## src/rtl/instr_fetch_unit.sv

```systemverilog
// Fetch stage: PC, single-outstanding imem request/grant/response port, {pc,instr} buffer to decode.
// Optional FETCH_MISALIGN_CHK_EN: a misaligned redirect target sets sticky misalign_err and halts fetch.
module instr_fetch_unit #(
    parameter int           n         = 32,
    parameter logic [n-1:0] RESET_PC  = {n{1'b0}},
    parameter int           BUF_DEPTH = 2
) (
    input  logic         clk,
    input  logic         rst_n,
    output logic         imem_req,
    output logic [n-1:0] imem_addr,
    input  logic         imem_gnt,
    input  logic         imem_rvalid,
    input  logic [n-1:0] imem_rdata,
    output logic [n-1:0] instr_out,
    output logic [n-1:0] pc_out,
    output logic         instr_valid,
    input  logic         instr_ready,
    input  logic         pc_sel,
    input  logic [n-1:0] pc_target,
    output logic         misalign_err
);
    localparam int             PW         = (BUF_DEPTH > 1) ? $clog2(BUF_DEPTH) : 1;
    localparam int             CW         = PW + 1;
    localparam logic [CW-1:0]  DEPTH_C    = CW'(BUF_DEPTH);
    localparam logic [n-1:0]   ALIGN_MASK = ~{{(n-2){1'b0}}, 2'b11};
    localparam logic [n-1:0]   PC_STEP    = {{(n-3){1'b0}}, 3'b100};

    typedef enum logic [1:0] {
        ST_REQ  = 2'd0,
        ST_WAIT = 2'd1
`ifdef FETCH_MISALIGN_CHK_EN
        , ST_HALT = 2'd2
`endif
    } state_t;

    state_t        state_r, state_s;
    logic [n-1:0]  fetch_pc_r, fetch_pc_s;
    logic [n-1:0]  imem_addr_r, imem_addr_s;
    logic          imem_req_r, imem_req_s;
    logic [n-1:0]  inflight_pc_r, inflight_pc_s;
    logic          discard_r, discard_s;
    logic [n-1:0]  fifo_instr_r [BUF_DEPTH];
    logic [n-1:0]  fifo_pc_r    [BUF_DEPTH];
    logic [PW-1:0] rd_ptr_r, rd_ptr_s, wr_ptr_r, wr_ptr_s;
    logic [CW-1:0] count_r, count_s;
    logic [n-1:0]  instr_out_r, pc_out_r, head_instr_s, head_pc_s;
    logic          valid_r;
    logic          pop_s, redirect_s, gnt_s, outstanding_s, push_s;
`ifdef FETCH_MISALIGN_CHK_EN
    logic          misalign_r, misalign_s;
`endif

    assign pop_s         = valid_r & instr_ready;
    assign redirect_s    = pop_s & pc_sel;
    assign gnt_s         = imem_req_r & imem_gnt;
    assign outstanding_s = (state_r == ST_WAIT);
    // A response arriving with the redirect belongs to the old stream and is dropped
    assign push_s        = outstanding_s & imem_rvalid & ~discard_r & ~redirect_s;

    // Fetch FSM next state, fetch PC and discard bookkeeping for the single in-flight request
    always_comb begin
        state_s       = state_r;
        fetch_pc_s    = fetch_pc_r;
        inflight_pc_s = inflight_pc_r;
        discard_s     = discard_r;
`ifdef FETCH_MISALIGN_CHK_EN
        misalign_s    = misalign_r;
`endif
        case (state_r)
            ST_REQ: begin
                if (gnt_s) begin
                    state_s       = ST_WAIT;
                    inflight_pc_s = imem_addr_r;
                    // a stale request granted after a redirect must not advance the new PC
                    fetch_pc_s    = discard_r ? fetch_pc_r : (fetch_pc_r + PC_STEP);
                end else begin
                    state_s = ST_REQ;
                end
            end
            ST_WAIT: begin
                if (imem_rvalid) begin
                    state_s   = ST_REQ;
                    discard_s = 1'b0;
                end else begin
                    state_s = ST_WAIT;
                end
            end
`ifdef FETCH_MISALIGN_CHK_EN
            ST_HALT: state_s = ST_HALT;
`endif
            default: state_s = ST_REQ;
        endcase
        if (redirect_s) begin
            fetch_pc_s = pc_target & ALIGN_MASK;
            if (imem_req_r || (outstanding_s && !imem_rvalid)) begin
                discard_s = 1'b1;
            end else begin
                discard_s = discard_s;
            end
`ifdef FETCH_MISALIGN_CHK_EN
            if (pc_target[1:0] != 2'b00) begin
                state_s    = ST_HALT;
                misalign_s = 1'b1;
            end else begin
                misalign_s = misalign_s;
            end
`endif
        end else begin
            fetch_pc_s = fetch_pc_s;
        end
    end

    // Request generation: hold req/addr until granted, otherwise request while a slot is free
    always_comb begin
        imem_req_s  = 1'b0;
        imem_addr_s = fetch_pc_s;
        if (imem_req_r && !imem_gnt) begin
            imem_req_s  = 1'b1;
            imem_addr_s = imem_addr_r;
        end else begin
            imem_req_s  = (state_s == ST_REQ) && (count_s < DEPTH_C);
            imem_addr_s = fetch_pc_s;
        end
    end

    // Buffer pointers, occupancy and next registered head (no bypass of the pushed word)
    always_comb begin
        rd_ptr_s     = rd_ptr_r;
        wr_ptr_s     = wr_ptr_r;
        count_s      = count_r;
        head_instr_s = instr_out_r;
        head_pc_s    = pc_out_r;
        if (redirect_s) begin
            rd_ptr_s = {PW{1'b0}};
            wr_ptr_s = {PW{1'b0}};
            count_s  = {CW{1'b0}};
        end else begin
            rd_ptr_s = rd_ptr_r + PW'(pop_s);
            wr_ptr_s = wr_ptr_r + PW'(push_s);
            count_s  = count_r + CW'(push_s) - CW'(pop_s);
            if (count_s == {CW{1'b0}}) begin
                head_instr_s = instr_out_r;
                head_pc_s    = pc_out_r;
            end else if (count_r == CW'(pop_s)) begin
                head_instr_s = imem_rdata;
                head_pc_s    = inflight_pc_r;
            end else begin
                head_instr_s = fifo_instr_r[rd_ptr_s];
                head_pc_s    = fifo_pc_r[rd_ptr_s];
            end
        end
    end

    // Control and output state registers
    always_ff @(posedge clk or negedge rst_n) begin
        if (!rst_n) begin
            state_r       <= ST_REQ;
            fetch_pc_r    <= RESET_PC;
            imem_addr_r   <= RESET_PC;
            imem_req_r    <= 1'b0;
            inflight_pc_r <= {n{1'b0}};
            discard_r     <= 1'b0;
            rd_ptr_r      <= {PW{1'b0}};
            wr_ptr_r      <= {PW{1'b0}};
            count_r       <= {CW{1'b0}};
            instr_out_r   <= {n{1'b0}};
            pc_out_r      <= {n{1'b0}};
            valid_r       <= 1'b0;
`ifdef FETCH_MISALIGN_CHK_EN
            misalign_r    <= 1'b0;
`endif
        end else begin
            state_r       <= state_s;
            fetch_pc_r    <= fetch_pc_s;
            imem_addr_r   <= imem_addr_s;
            imem_req_r    <= imem_req_s;
            inflight_pc_r <= inflight_pc_s;
            discard_r     <= discard_s;
            rd_ptr_r      <= rd_ptr_s;
            wr_ptr_r      <= wr_ptr_s;
            count_r       <= count_s;
            instr_out_r   <= head_instr_s;
            pc_out_r      <= head_pc_s;
            valid_r       <= (count_s != {CW{1'b0}});
`ifdef FETCH_MISALIGN_CHK_EN
            misalign_r    <= misalign_s;
`endif
        end
    end

    // Buffer storage
    always_ff @(posedge clk) begin
        if (push_s) begin
            fifo_instr_r[wr_ptr_r] <= imem_rdata;
            fifo_pc_r[wr_ptr_r]    <= inflight_pc_r;
        end
    end

    assign imem_req    = imem_req_r;
    assign imem_addr   = imem_addr_r;
    assign instr_out   = instr_out_r;
    assign pc_out      = pc_out_r;
    assign instr_valid = valid_r;
`ifdef FETCH_MISALIGN_CHK_EN
    assign misalign_err = misalign_r;
`else
    assign misalign_err = 1'b0;
`endif

endmodule

```

## config.mk

```make
export PLATFORM = ihp-sg13g2
export DESIGN_NAME = instr_fetch_unit
export DESIGN_NICKNAME = d
export VERILOG_FILES = /design/src/rtl/instr_fetch_unit.sv
export SDC_FILE = /design/constraint.sdc
export NUM_CORES = 1
export LEC_CHECK = 0
export BUFFER_PORTS_ARGS = -buffer_cell sg13g2_buf_2
export CELL_PAD_IN_SITES_DETAIL_PLACEMENT = 1
export CELL_PAD_IN_SITES_GLOBAL_PLACEMENT = 1
export CORE_UTILIZATION = 41
export CTS_BUF_LIST = sg13g2_buf_2 sg13g2_buf_4 sg13g2_buf_8
export CTS_CLUSTER_SIZE = 6
export DETAILED_ROUTE_END_ITERATION = 12
export GPL_TIMING_DRIVEN = 0
export PLACE_DENSITY = 0.77
export SLEW_MARGIN = 20
export SYNTH_ARGS = -nofsm -noshare
export SYNTH_HDL_FRONTEND = slang
export SYNTH_SLANG_ARGS = --single-unit
```

## constraint.sdc

```tcl
create_clock -name clk -period 3.18 [get_ports clk]
set_clock_uncertainty 0.2 [all_clocks]
set_input_delay 0 -clock clk [delete_from_list [all_inputs] [get_ports clk]]
set_output_delay 0 -clock clk [all_outputs]
set_load 0.02 [all_outputs]
```

After elaboration in Yosys (flattened, before gate mapping). Memories as Yosys holds them, arrays and structs flattened. Index checks and enable logic that the tools add are counted.

Register bits after elaboration: 169. Output and inout bits: 99. RAM bits: 128. Word-level logic and storage cells: 62. Memories: 2. Input bits: 70.

Reductions and logical operators: 12. Magnitude comparators: 1. Multiplexer cells: 19. Equality and inequality tests: 2. $add $sub $neg: 5. Bitwise operators: 9.

Memories: fifo_instr_r (words 2, width 32, rd ports 1, clocked after memory_dff 0, write ports 1, line 43) `logic [n-1:0] fifo_instr_r [BUF_DEPTH];`; fifo_pc_r (words 2, width 32, rd ports 1, clocked after memory_dff 0, write ports 1, line 44) `logic [n-1:0] fifo_pc_r [BUF_DEPTH];`.

Operators with widths (number): two-way mux 32 bit (6); adder 32 x 3 -> 32 bit, second input constant (1); two-way mux 1 bit (11); bitwise AND 1 bit (6); logical NOT 2 bit (3); case mux 2 bit (2 select lines) (1); AND reduction 2 bit (2); logical AND 1 bit (3); inverter 1 bit (3); adder 1 bit (2); adder 2 x 1 -> 2 bit (1); == test 2 x 1 -> 1 bit (1); == test 2 x 1 -> 1 bit, second input constant (1); logical NOT 1 bit (2); < comparator 2 bit, second input constant (1); two-way mux 2 bit (1); nonzero test 2 bit (1); subtractor 2 x 1 -> 2 bit (1); logical OR 1 bit (1).

Logic depth before layout (Yosys ltp). Gate-level depths: netlist (run 1).

Depth after elaboration: 10. Gate-level depth with buffers: 9. Depth with buffers taken out: 5.

Least setup slack after synthesis (run 1). OpenSTA, ideal clock, no wires.

Path kind: register to register. From: register valid_r, in the netlist instr_valid. To: register pc_out_r[10], in the netlist pc_out[10]. Setup slack: 1.629 ns. Required time: 2.858 ns. Path buffers: 3. Data arrival time: 1.229 ns. Cell stages (with the launch flop): 9. Clock period less this slack: 1.551 ns. Setup time: 0.122 ns. Cells stage by stage: dfrbpq_1 and2_1 buf_2 xnor2_1 buf_2 buf_2 mux2_1 mux2_1 mux2_1.

Cells in the longest elaborated chain, start to end: 9. Elaborated cells on any way between the ends: 13. Classes of those cells: 3 x add/sub; 1 x eq/ne; 1 x mux; 5 x bitwise; 2 x reduce/logical; 1 x memory.

RTL lines: start, declared (line 48) `logic valid_r;`; start signal, assigned (line 185) `valid_r <= (count_s != {CW{1'b0}});`; bitwise AND 1 bit (*) (line 54) `assign pop_s = valid_r & instr_ready;`; bitwise AND 1 bit (line 55) `assign redirect_s = pop_s & pc_sel;`; inverter 1 bit (no source line); bitwise AND 1 bit (line 59) `assign push_s = outstanding_s & imem_rvalid & ~discard_r & ~redirect_s;`; adder 2 x 1 -> 2 bit (line 141) `count_s = count_r + CW'(push_s) - CW'(pop_s);`; subtractor 2 x 1 -> 2 bit (line 141); logical NOT 2 bit (line 142) `if (count_s == {CW{1'b0}}) begin`; inverter 1 bit (no source line); AND reduction 2 bit (no source line); end signal, assigned (line 168) `pc_out_r <= {n{1'b0}};`; end signal, assigned (line 184) `pc_out_r <= head_pc_s;`; end, declared (line 47) `logic [n-1:0] instr_out_r, pc_out_r, head_instr_s, head_pc_s;`.

Every way passes the cells marked *; elsewhere a longest branch is shown, timed or not. A chain may end at the register's enable or synchronous reset.

Worst setup path in the final report (run 1).
From: register discard_r. To: register instr_out_r[16], in the netlist instr_out[16].

Cells in the longest elaborated chain, start to end: 8.

RTL lines: start, declared (line 42) `logic discard_r, discard_s;`; start signal, assigned (line 179) `discard_r <= discard_s;`; inverter 1 bit (line 59); bitwise AND 1 bit (2 in a row) (line 59); adder 2 x 1 -> 2 bit (line 141); subtractor 2 x 1 -> 2 bit (line 141); logical NOT 2 bit (line 142); inverter 1 bit (no source line); AND reduction 2 bit (no source line); end signal, assigned (line 167) `instr_out_r <= {n{1'b0}};`; end signal, assigned (line 183) `instr_out_r <= head_instr_s;`; end, declared (line 47).

Every way passes these cells.

==> results of run 1 <==
## worst min path at each step
stage / from / to / slack (ns)
floorplan: imem_rvalid / state_r[0]$_DFF_PN0_ / -0.11
global placement: pc_target[25] / fetch_pc_r[25]$_DFF_PN0_ / -0.02
detailed placement: pc_target[31] / fetch_pc_r[31]$_DFF_PN0_ / -0.01
CTS: imem_rdata[13] / fifo_instr_r[0][13]$_DFFE_PP_ / 0.04
global route: imem_rdata[24] / fifo_instr_r[1][24]$_DFFE_PP_ / 0.04
finish: pc_target[27] / fetch_pc_r[27]$_DFF_PN0_ / 0.06
## layout by cell type, fill, tap and decap left out, drive strengths merged
| cell | count |
|---|---|
| buf | 389 |
| mux2 | 360 |
| dfrbpq | 296 |
| tiehi | 128 |
| dlygate4sd3 | 70 |
| nor2 | 41 |
| a21oi | 31 |
| o21ai | 26 |
| xnor2 | 22 |
| nand2 | 20 |
| nor3 | 19 |
| and2 | 18 |
| inv | 18 |
| nand4 | 15 |
| a22oi | 13 |
| nand3 | 12 |
| xor2 | 11 |
| nor4 | 9 |
| a221oi | 8 |
| nand3b | 6 |
| and3 | 4 |
| a21o | 4 |
| or4 | 3 |
| or3 | 2 |
| nand2b | 2 |
| and4 | 1 |
| nor2b | 1 |
| tielo | 1 |
## where the power goes
part | internal, W | switching (W)
Clock | 0.00150 | 0.00104
Combinational | 0.00295 | 0.00229
Sequential | 0.00750 | 0.000763
## sequential cells by signal (all words and copies together), names as in the netlist
register and count:
fifo_instr_r 64, fifo_pc_r 64, fetch_pc_r 32, imem_addr 32, inflight_pc_r 32, instr_out 32
pc_out 32, count_r 2, discard_r 1, imem_req 1, instr_valid 1, rd_ptr_r 1
state_r 1, wr_ptr_r 1
## area by class of cell
class / instances / area [um^2] / area share (%)
sequential: 296 / 14500 / 47.9
multi-input combinational: 628 / 9270 / 30.6
timing repair buffer: 323 / 3280 / 10.8
clock buffer: 65 / 1530 / 5.07
tie: 129 / 936 / 3.10
buffer: 71 / 626 / 2.07
inverter: 17 / 92.5 / 0.306
clock inverter: 1 / 10.9 / 0.0360
## layer usage
metal	vias to the layer above	part of all wire, %
Metal1	4794	-
Metal2	4440	54
Metal3	116	44
Metal4	0	1.9
Metal5	-	0
## metrics by stage
step / area [um^2] / instances / worst slack (ns)
2_1_floorplan: 25400 / 1141 / 1.63
3_3_place_gp: 26900 / 1306 / 0.475
3_5_place_dp: 27600 / 1394 / 0.547
4_1_cts: 30200 / 1530 / 0.530
5_1_grt: 30200 / 1530 / 0.414
6_report: 30200 / 1530 / 0.555
## cell families (layout without fill, tap and decap cells)
family                 after synthesis  count (layout)
multiplexers                       360             360
flip-flops                         296             296
AND/OR/NAND/NOR                    153             153
buffers and inverters               88             477
AO/OA/AOI/OAI                       82              82
XOR/XNOR                            33              33
other                                2             129
## critical path, delay by kind of cell, from the launching register on
kind,cells,cell delay (ns)
buffers and inverters,7,1.37
AO/OA/AOI/OAI,2,0.26
multiplexers,1,0.23
flip-flops,1,0.21
XOR/XNOR,1,0.14
AND/OR/NAND/NOR,1,0.11
==> results.json, run 1 <==
{
  "ioPinCount": 169,
  "antenna_found_initial": 0,
  "diodes": 0,
  "drt_iter0_markers": 360,
  "numCtsBuffers": 59,
  "fin_hold_ws_ns": 0.0594,
  "cpMaxStageDelayCell": "buf_1",
  "power_density_mw_per_mm2": 530,
  "num_tap_cells": 0,
  "synth_common_cells": "mux2_1, dfrbpq_1, nor2_1",
  "max_freq_mhz": 381,
  "grt.metal2_usage_pct": 22.8,
  "p_leak_nw": 1880,
  "fill_cells": 3593,
  "cap_viol_max_count": 0,
  "area_growth_pct": 23.4,
  "syn_inst": 1014,
  "fin_nets": 1595,
  "period_minus_slack_ns": 2.63,
  "cp-startpoint": "discard_r$_DFF_PN0_",
  "h-tree-depth": 3,
  "worstPathCellList": "nand3b_1 -> buf_4 -> buf_1 -> xnor2_1 -> a21oi_1 -> o21ai_1 -> buf_1 -> buf_8 -> buf_1 -> buf_2 -> buf_1 -> mux2_1",
  "start_util_pct": 41.5,
  "cp-end-kind": "flip-flop",
  "critPathArrivalTime_ns": 2.61,
  "slew_viol_final": 0,
  "dr_wl_metal4_mm": 1.03,
  "slowest_delay_ns": 0.29,
  "die_h_um": 279,
  "first_pass_iters": 4,
  "drv_fanout": 0,
  "r2r-end": "instr_out[16]$_DFFE_PN0P_",
  "grt_pass1_vias": 10400,
  "ctsResizeCount": 0,
  "rr_worst_depth": 12,
  "worst_slew_pin_slew_ns": 0.403,
  "avgSynthCellArea_um2": 24.2,
  "vias": 9350,
  "yosysMostFrequentCell": "mux2_1",
  "rsz0062_at_grt": "no",
  "clockBufferDepth": 3,
  "drive_above_1_share_pct": 17.8,
  "ant_nets": 0,
  "grt_util_metal3_pct": 14.4,
  "irDropWorstVdd_v": 0.00650,
  "synth_area_mm2": 0.0245,
  "grt_max_degree": 9,
  "worstPathRequired_ns": 3.16,
  "yosys.area_share.simple_pct": 5.84,
  "min_path_type": "input pin to flip-flop",
  "final_core_util_pct": 51.3,
  "portBuffers": 165,
  "vias_per_cell": 6.11,
  "r2r-start": "discard_r$_DFF_PN0_",
  "synth_seq_area_share_pct": 59.2,
  "yosys.area.top_type": "dfrbpq_1",
  "hold_viol": 0,
  "cts_tree": "built",
  "synth_mux_area_share_pct": 26.7,
  "r2r_slack_ns": 0.55,
  "wl_metal3_mm": 24.0,
  "status": "finished, final reports clean",
  "critical_path_peak_fanout": 8,
  "setup_violations": 0,
  "overflow": 0,
  "synth-compound-area-share_pct": 3.37,
  "die_w_um": 279,
  "postCtsSetupBuffers": 0,
  "synth_seq_cells": 296,
  "busiest_layer": "Metal2",
  "power_w": 0.0160,
  "tns_ns": 0,
  "cts-root-buf": "buf_8",
  "synth_comb_area_leader": "multiplexers",
  "grt.total_usage_pct": 9.16,
  "synth_xor_xnor_area_share_pct": 1.96,
  "slew_headroom_pct": 83.9,
  "synth_ff_type": "dfrbpq_1",
  "cts_sinks": 296,
  "rows": 64,
  "crit_top_cell": "buf_1",
  "core_area_mm2": 0.0590,
  "die_area_mm2": 0.0781,
  "cp-start-kind": "flip-flop",
  "endpoint": "instr_out[16]$_DFFE_PN0P_",
  "wl_per_cell_um": 35.6,
  "post-dp-hpwl_mm": 41.7,
  "clock_latency_ns": 0.31,
  "hold_depth": 4,
  "synth_top_area_share_pct": 59.2,
  "grt_pass1_wl_mm": 81.6,
  "cts_hold_buf": 70,
  "synth.distinct_cells": 34,
  "path_class": "flip-flop to flip-flop",
  "wirelength_metal2_mm": 29.5,
  "period_share_pct": 82.6,
  "synth_warnings": 1,
  "wirelength_mm": 54.5,
  "drc": 0,
  "grtUsagemetal4_pct": 0.204,
  "clk_pin_slew_ns": 0.03,
  "ys_top_cells_by_area": "dfrbpq_1, mux2_1, xnor2_1",
  "gp_congestion": 0.481
}
No activity file was read; power rests on OpenSTA's default activity.
==> inputs of run 2 (changes only) <==
PLACE_DENSITY = 0.8   (was 0.77)
clock period = 2.16 ns   (was 3.18 ns; I/O delays follow)
==> run 2 against run 1 <==
  * Die area stayed put
  * Sequential share of layout area shrank 0.18 points
  * Clock power rose by 47%
  * Highest routed layer is now Metal5
  * Register-to-register slack got worse by 0.41 ns
  * Largest power group unchanged
  * Critical endpoint is now pc_out[24]$_DFFE_PN0P_
  * Global-route usage rose by 0.058 points
==> results.json, run 2 (same netlist as run 1, synthesis figures left out) <==
{
  "portBuffers": 165,
  "wirelength_metal2_mm": 30.1,
  "grt_max_degree": 9,
  "clock_latency_ns": 0.30,
  "cts_sinks": 296,
  "rows": 64,
  "rsz0062_at_grt": "no",
  "cp-start-kind": "flip-flop",
  "hold_viol": 0,
  "fin_hold_ws_ns": 0.00476,
  "p_leak_nw": 1880,
  "slew_viol_final": 0,
  "clockBufferDepth": 3,
  "p_int_w": 0.0177,
  "dr_wl_metal4_mm": 1.12,
  "fin_nets": 1597,
  "post-dp-hpwl_mm": 41.5,
  "core_area_mm2": 0.0590,
  "top_regs": "fifo_instr_r (64), fifo_pc_r (64)",
  "die_w_um": 279,
  "slew_headroom_pct": 83.5,
  "r2r-start": "discard_r$_DFF_PN0_",
  "numCtsBuffers": 59,
  "clk_pin_slew_ns": 0.03,
  "comb_power_share_pct": 33.0,
  "clock_power_share_pct": 15.7,
  "cap_viol_max_count": 0,
  "r2r-end": "pc_out[24]$_DFFE_PN0P_",
  "irDropWorstVdd_v": 0.00526,
  "critPathArrivalTime_ns": 2.00,
  "p_sw_w": 0.00604,
  "path_class": "flip-flop to flip-flop",
  "first_pass_iters": 5,
  "h-tree-depth": 3,
  "drt_iter0_markers": 478,
  "r2r_slack_ns": 0.14,
  "num_tap_cells": 0,
  "die_area_mm2": 0.0781,
  "ant_nets": 0,
  "cp-end-kind": "flip-flop",
  "worst_slew_pin_slew_ns": 0.413,
  "wirelength_mm": 55.2,
  "max_freq_mhz": 495,
  "grt_pass1_wl_mm": 81.8,
  "status": "finished, final reports clean",
  "cp-startpoint": "discard_r$_DFF_PN0_",
  "overflow": 0,
  "wl_metal3_mm": 24.0,
  "final_cell_mix": "mux2_1, dfrbpq_1, buf_2",
  "p_seq_share_pct": 51.3,
  "setup_violations": 0,
  "diodes": 0,
  "start_util_pct": 41.5,
  "grt.total_usage_pct": 9.22,
  "worstPathRequired_ns": 2.14,
  "grt_pass1_vias": 10400,
  "period_share_pct": 93.5,
  "period_minus_slack_ns": 2.02,
  "cts-root-buf": "buf_8",
  "antenna_found_initial": 0,
  "drive_above_1_share_pct": 19.4,
  "min_path_type": "input pin to async pin",
  "die_h_um": 279,
  "ioPinCount": 169,
  "vias": 9450,
  "tns_ns": 0,
  "rr_worst_depth": 12,
  "area_growth_pct": 23.9,
  "switching_share_pct": 25.4,
  "power_density_mw_per_mm2": 782,
  "vias_per_cell": 6.17,
  "cts_tree": "built",
  "gp_congestion": 0.488,
  "drv_fanout": 0,
  "wl_per_cell_um": 36.0,
  "drc": 0,
  "final_common_cell": "mux2_1",
  "critical_path_peak_fanout": 8,
  "final_core_util_pct": 51.5
}
[run 2: changes by cell type in the layout (fill, tap and decap cells not counted), sizes merged]
cell | previous run | this run
buf | 389 | 391
[run 2: worst max path at each step]
stage	endpoint	cells after the start
after CTS	pc_out[9]$_DFFE_PN0P_	10
final	pc_out[24]$_DFFE_PN0P_	12
after global routing	pc_out[9]$_DFFE_PN0P_	10
after global placement	pc_out[7]$_DFFE_PN0P_	1
after floorplan	pc_out[10]$_DFFE_PN0P_	8
after detailed placement	instr_out[15]$_DFFE_PN0P_	12
[run 2: critical path, stage by stage (launching register included)]
cell,delay (ns)
dfrbpq_1,0.20
nand3b_1,0.14
buf_4,0.11
buf_2,0.12
xnor2_1,0.10
a21oi_1,0.08
o21ai_1,0.17
buf_2,0.14
buf_8,0.09
buf_8,0.09
buf_2,0.10
buf_2,0.16
mux2_1,0.19
[run 2: stage by stage]
step / worst slack [ns] / instances / cell area, um^2 / power, W
after floorplan: 0.609 / 1141 / 25400 / 0.0173
after global placement: -0.497 / 1306 / 26900 / 0.0193
after detailed placement: -0.442 / 1394 / 27600 / 0.0199
after CTS: 0.00358 / 1530 / 30300 / 0.0238
after global routing: 0.000286 / 1532 / 30400 / 0.0249
final: 0.141 / 1532 / 30400 / 0.0237
[run 2: final cells by class]
class,count,area (um^2)
clock inverter,1,10.9
inverter,17,92.5
fill,3579,28600
tie,129,936
clock buffer,65,1530
buffer,71,653
timing repair buffer,325,3370
multi-input combinational,628,9270
sequential,296,14500
[run 2: power by group through the flow]
stage               sequential (W)  combinational [W]  clock [W]
detailed placement          0.0122            0.00761          0
global route                0.0124            0.00848    0.00397
finish                      0.0122            0.00784    0.00373
global placement            0.0122            0.00716          0
CTS                         0.0122            0.00783    0.00375
floorplan                   0.0123            0.00499          0
[run 2: metal layers]
metal / vias to the layer above / GRT usage (%) / share of wire [%]
Metal1: 4775 / - / -
Metal5: - / 0 / 0.0054
Metal3: 133 / 14.3 / 43
Metal2: 4538 / 23.3 / 55
Metal4: 4 / 0.116 / 2.0
[run 2: repair_timing]
action	4_1_cts	5_1_grt
pin swaps	0	1
gates resized for setup	14	19
setup endpoints to repair	58	136
endpoints found under the hold margin	163	0
hold buffers	70	0
setup buffers	0	2
==> inputs of run 3 (changes only) <==
CORE_UTILIZATION = 40   (was 41)
CTS_CLUSTER_SIZE = 4   (was 6)
PLACE_DENSITY = 0.78   (was 0.8)
SETUP_SLACK_MARGIN = 0.5   (was default)
==> run 3 against run 2 <==
  * The run now ends with fanout limit unresolved
  * Critical path depth is the same
  * Largest power group unchanged
  * Clock power rose by 35%
  * Largest cell class unchanged
  * Count of clock-buffer cells in the layout increased by 32
==> results.json, run 3 (same netlist as run 1, synthesis figures left out) <==
{
  "status": "finished with violations",
  "violations": "fanout limit",
  "worst_slew_pin_slew_ns": 0.445,
  "vias": 9753,
  "numCtsBuffers": 91,
  "rsz0062_at_grt": "yes",
  "r2r-end": "instr_out[9]$_DFFE_PN0P_",
  "fin_nets": 1672,
  "overflow": 0,
  "hold_path.startpoint": "imem_rvalid",
  "antenna_found_initial": 0,
  "dr_wl_metal4_mm": 1.53,
  "first_pass_iters": 4,
  "num_tap_cells": 0,
  "clock_latency_ns": 0.33,
  "area_growth_pct": 34.6,
  "gp_congestion": 0.482,
  "drt_iter0_markers": 475,
  "r2r_slack_ns": 0.39,
  "grt_pass1_vias": 10700,
  "core_area_mm2": 0.0607,
  "p_leak_nw": 1890,
  "period_share_pct": 81.9,
  "rr_worst_depth": 12,
  "ioPinCount": 169,
  "wirelength_mm": 59.1,
  "drv_fanout": 1,
  "cp-start-kind": "flip-flop",
  "top_regs": "fifo_instr_r (64), fifo_pc_r (64)",
  "vias_per_cell": 6.07,
  "cp-end-kind": "flip-flop",
  "worstPathRequired_ns": 2.17,
  "min_path_type": "input pin to flip-flop",
  "setup_slack_ns": 0.391,
  "grt.total_usage_pct": 9.50,
  "slew_headroom_pct": 82.3,
  "rows": 65,
  "hold_depth": 6,
  "grt_pass1_wl_mm": 86.3,
  "drc": 0,
  "tns_ns": 0,
  "path_class": "flip-flop to flip-flop",
  "wirelength_metal2_mm": 32.8,
  "h-tree-depth": 4,
  "start_util_pct": 40.3,
  "period_minus_slack_ns": 1.77,
  "ant_nets": 0,
  "cts-root-buf": "buf_8",
  "hold_viol": 0,
  "wl_per_cell_um": 36.8,
  "grt_max_degree": 17,
  "die_h_um": 282,
  "diodes": 0,
  "r2r-start": "discard_r$_DFF_PN0_",
  "cts_tree": "built",
  "cap_viol_max_count": 0,
  "clockBufferDepth": 3,
  "max_freq_mhz": 565,
  "final_common_cell": "mux2_1",
  "dp_slack_ns": -0.458,
  "die_w_um": 282,
  "setup_violations": 0,
  "irDropWorstVdd_v": 0.00929,
  "hold_path_end": "imem_req$_DFF_PN0_",
  "clk_pin_slew_ns": 0.03,
  "wl_metal3_mm": 24.8,
  "critical_path_peak_fanout": 8,
  "post-dp-hpwl_mm": 42.1,
  "portBuffers": 165,
  "critPathArrivalTime_ns": 1.78,
  "cts_sinks": 296,
  "final_cell_mix": "mux2_1, dfrbpq_1, buf_2",
  "die_area_mm2": 0.0798,
  "slew_viol_final": 0,
  "power_density_mw_per_mm2": 806,
  "power_w": 0.0266,
  "drive_above_1_share_pct": 24.7
}
-- run 3: changes by cell type in the layout (fill, tap and decap cells not counted), sizes merged --
cell / previous run / this run
buf: 391 / 465
dlygate4sd3: 70 / 71
inv: 18 / 17
-- run 3: layer usage --
metal   track usage, %  part of all wire, %
Metal2            24.6                   55
Metal3            14.5                   42
Metal4               0                  2.6
Metal5               0                    0
-- run 3: worst max-delay path by stage --
| stage | start | endpoint | slack, ns | cells after the start |
|---|---|---|---|---|
| 3_3_place_gp | rst_n | rd_ptr_r$_DFF_PN0_ | -0.54 | 1 |
| 6_report | discard_r$_DFF_PN0_ | instr_out[9]$_DFFE_PN0P_ | 0.39 | 12 |
| 3_5_place_dp | discard_r$_DFF_PN0_ | instr_out[14]$_DFFE_PN0P_ | -0.46 | 12 |
| 4_1_cts | discard_r$_DFF_PN0_ | instr_out[14]$_DFFE_PN0P_ | 0.37 | 12 |
| 5_1_grt | discard_r$_DFF_PN0_ | pc_out[27]$_DFFE_PN0P_ | 0.28 | 12 |
| 2_1_floorplan | instr_valid$_DFF_PN0_ | pc_out[10]$_DFFE_PN0P_ | 0.61 | 8 |
-- run 3: metrics by stage --
stage | util, % | cell area [um^2] | std cells | hold slack (ns)
6_report | 54.3 | 33000 | 1606 | 0.0235
3_5_place_dp | 45.4 | 27600 | 1395 | -0.00917
5_1_grt | 54.3 | 33000 | 1606 | 0.00130
3_3_place_gp | 44.3 | 26900 | 1306 | -0.0220
2_1_floorplan | - | 25400 | 1141 | -0.110
4_1_cts | 53.0 | 32200 | 1584 | -0.364
-- run 3: repair_timing --
action,CTS,global route
hold buffers,70,1
setup buffers,22,21
endpoints found under the hold margin,162,2
resized for setup,158,72
setup endpoints to repair,252,214
cloned,0,0
pin swaps,8,20
-- run 3: power by group --
part	total [W]	internal [W]	switching (W)
sequential	0.0122	0.0111	0.00118
combinational	0.00929	0.00557	0.00372
clock	0.00505	0.00328	0.00177
total	0.0266	0.0199	0.00666
-- run 3: cell type report --
class | count | area, um^2
fillers | 3558 | 27800
flip-flops and latches | 296 | 14500
multi-input cells | 628 | 9340
repair buffers | 368 | 4640
clock buffers | 97 | 2290
plain buffers | 71 | 1170
tie cells | 129 | 936
inverters | 17 | 94.3
-- run 3: critical path, cell delays in order (launching register included) --
cell and delay (ns):
dfrbpq_2 0.19, nand3b_1 0.13, buf_4 0.11, buf_16 0.07, xnor2_1 0.07, a21oi_1 0.08
o21ai_1 0.17, buf_2 0.13, buf_8 0.08, buf_16 0.08, buf_16 0.08, buf_16 0.07
mux2_1 0.16
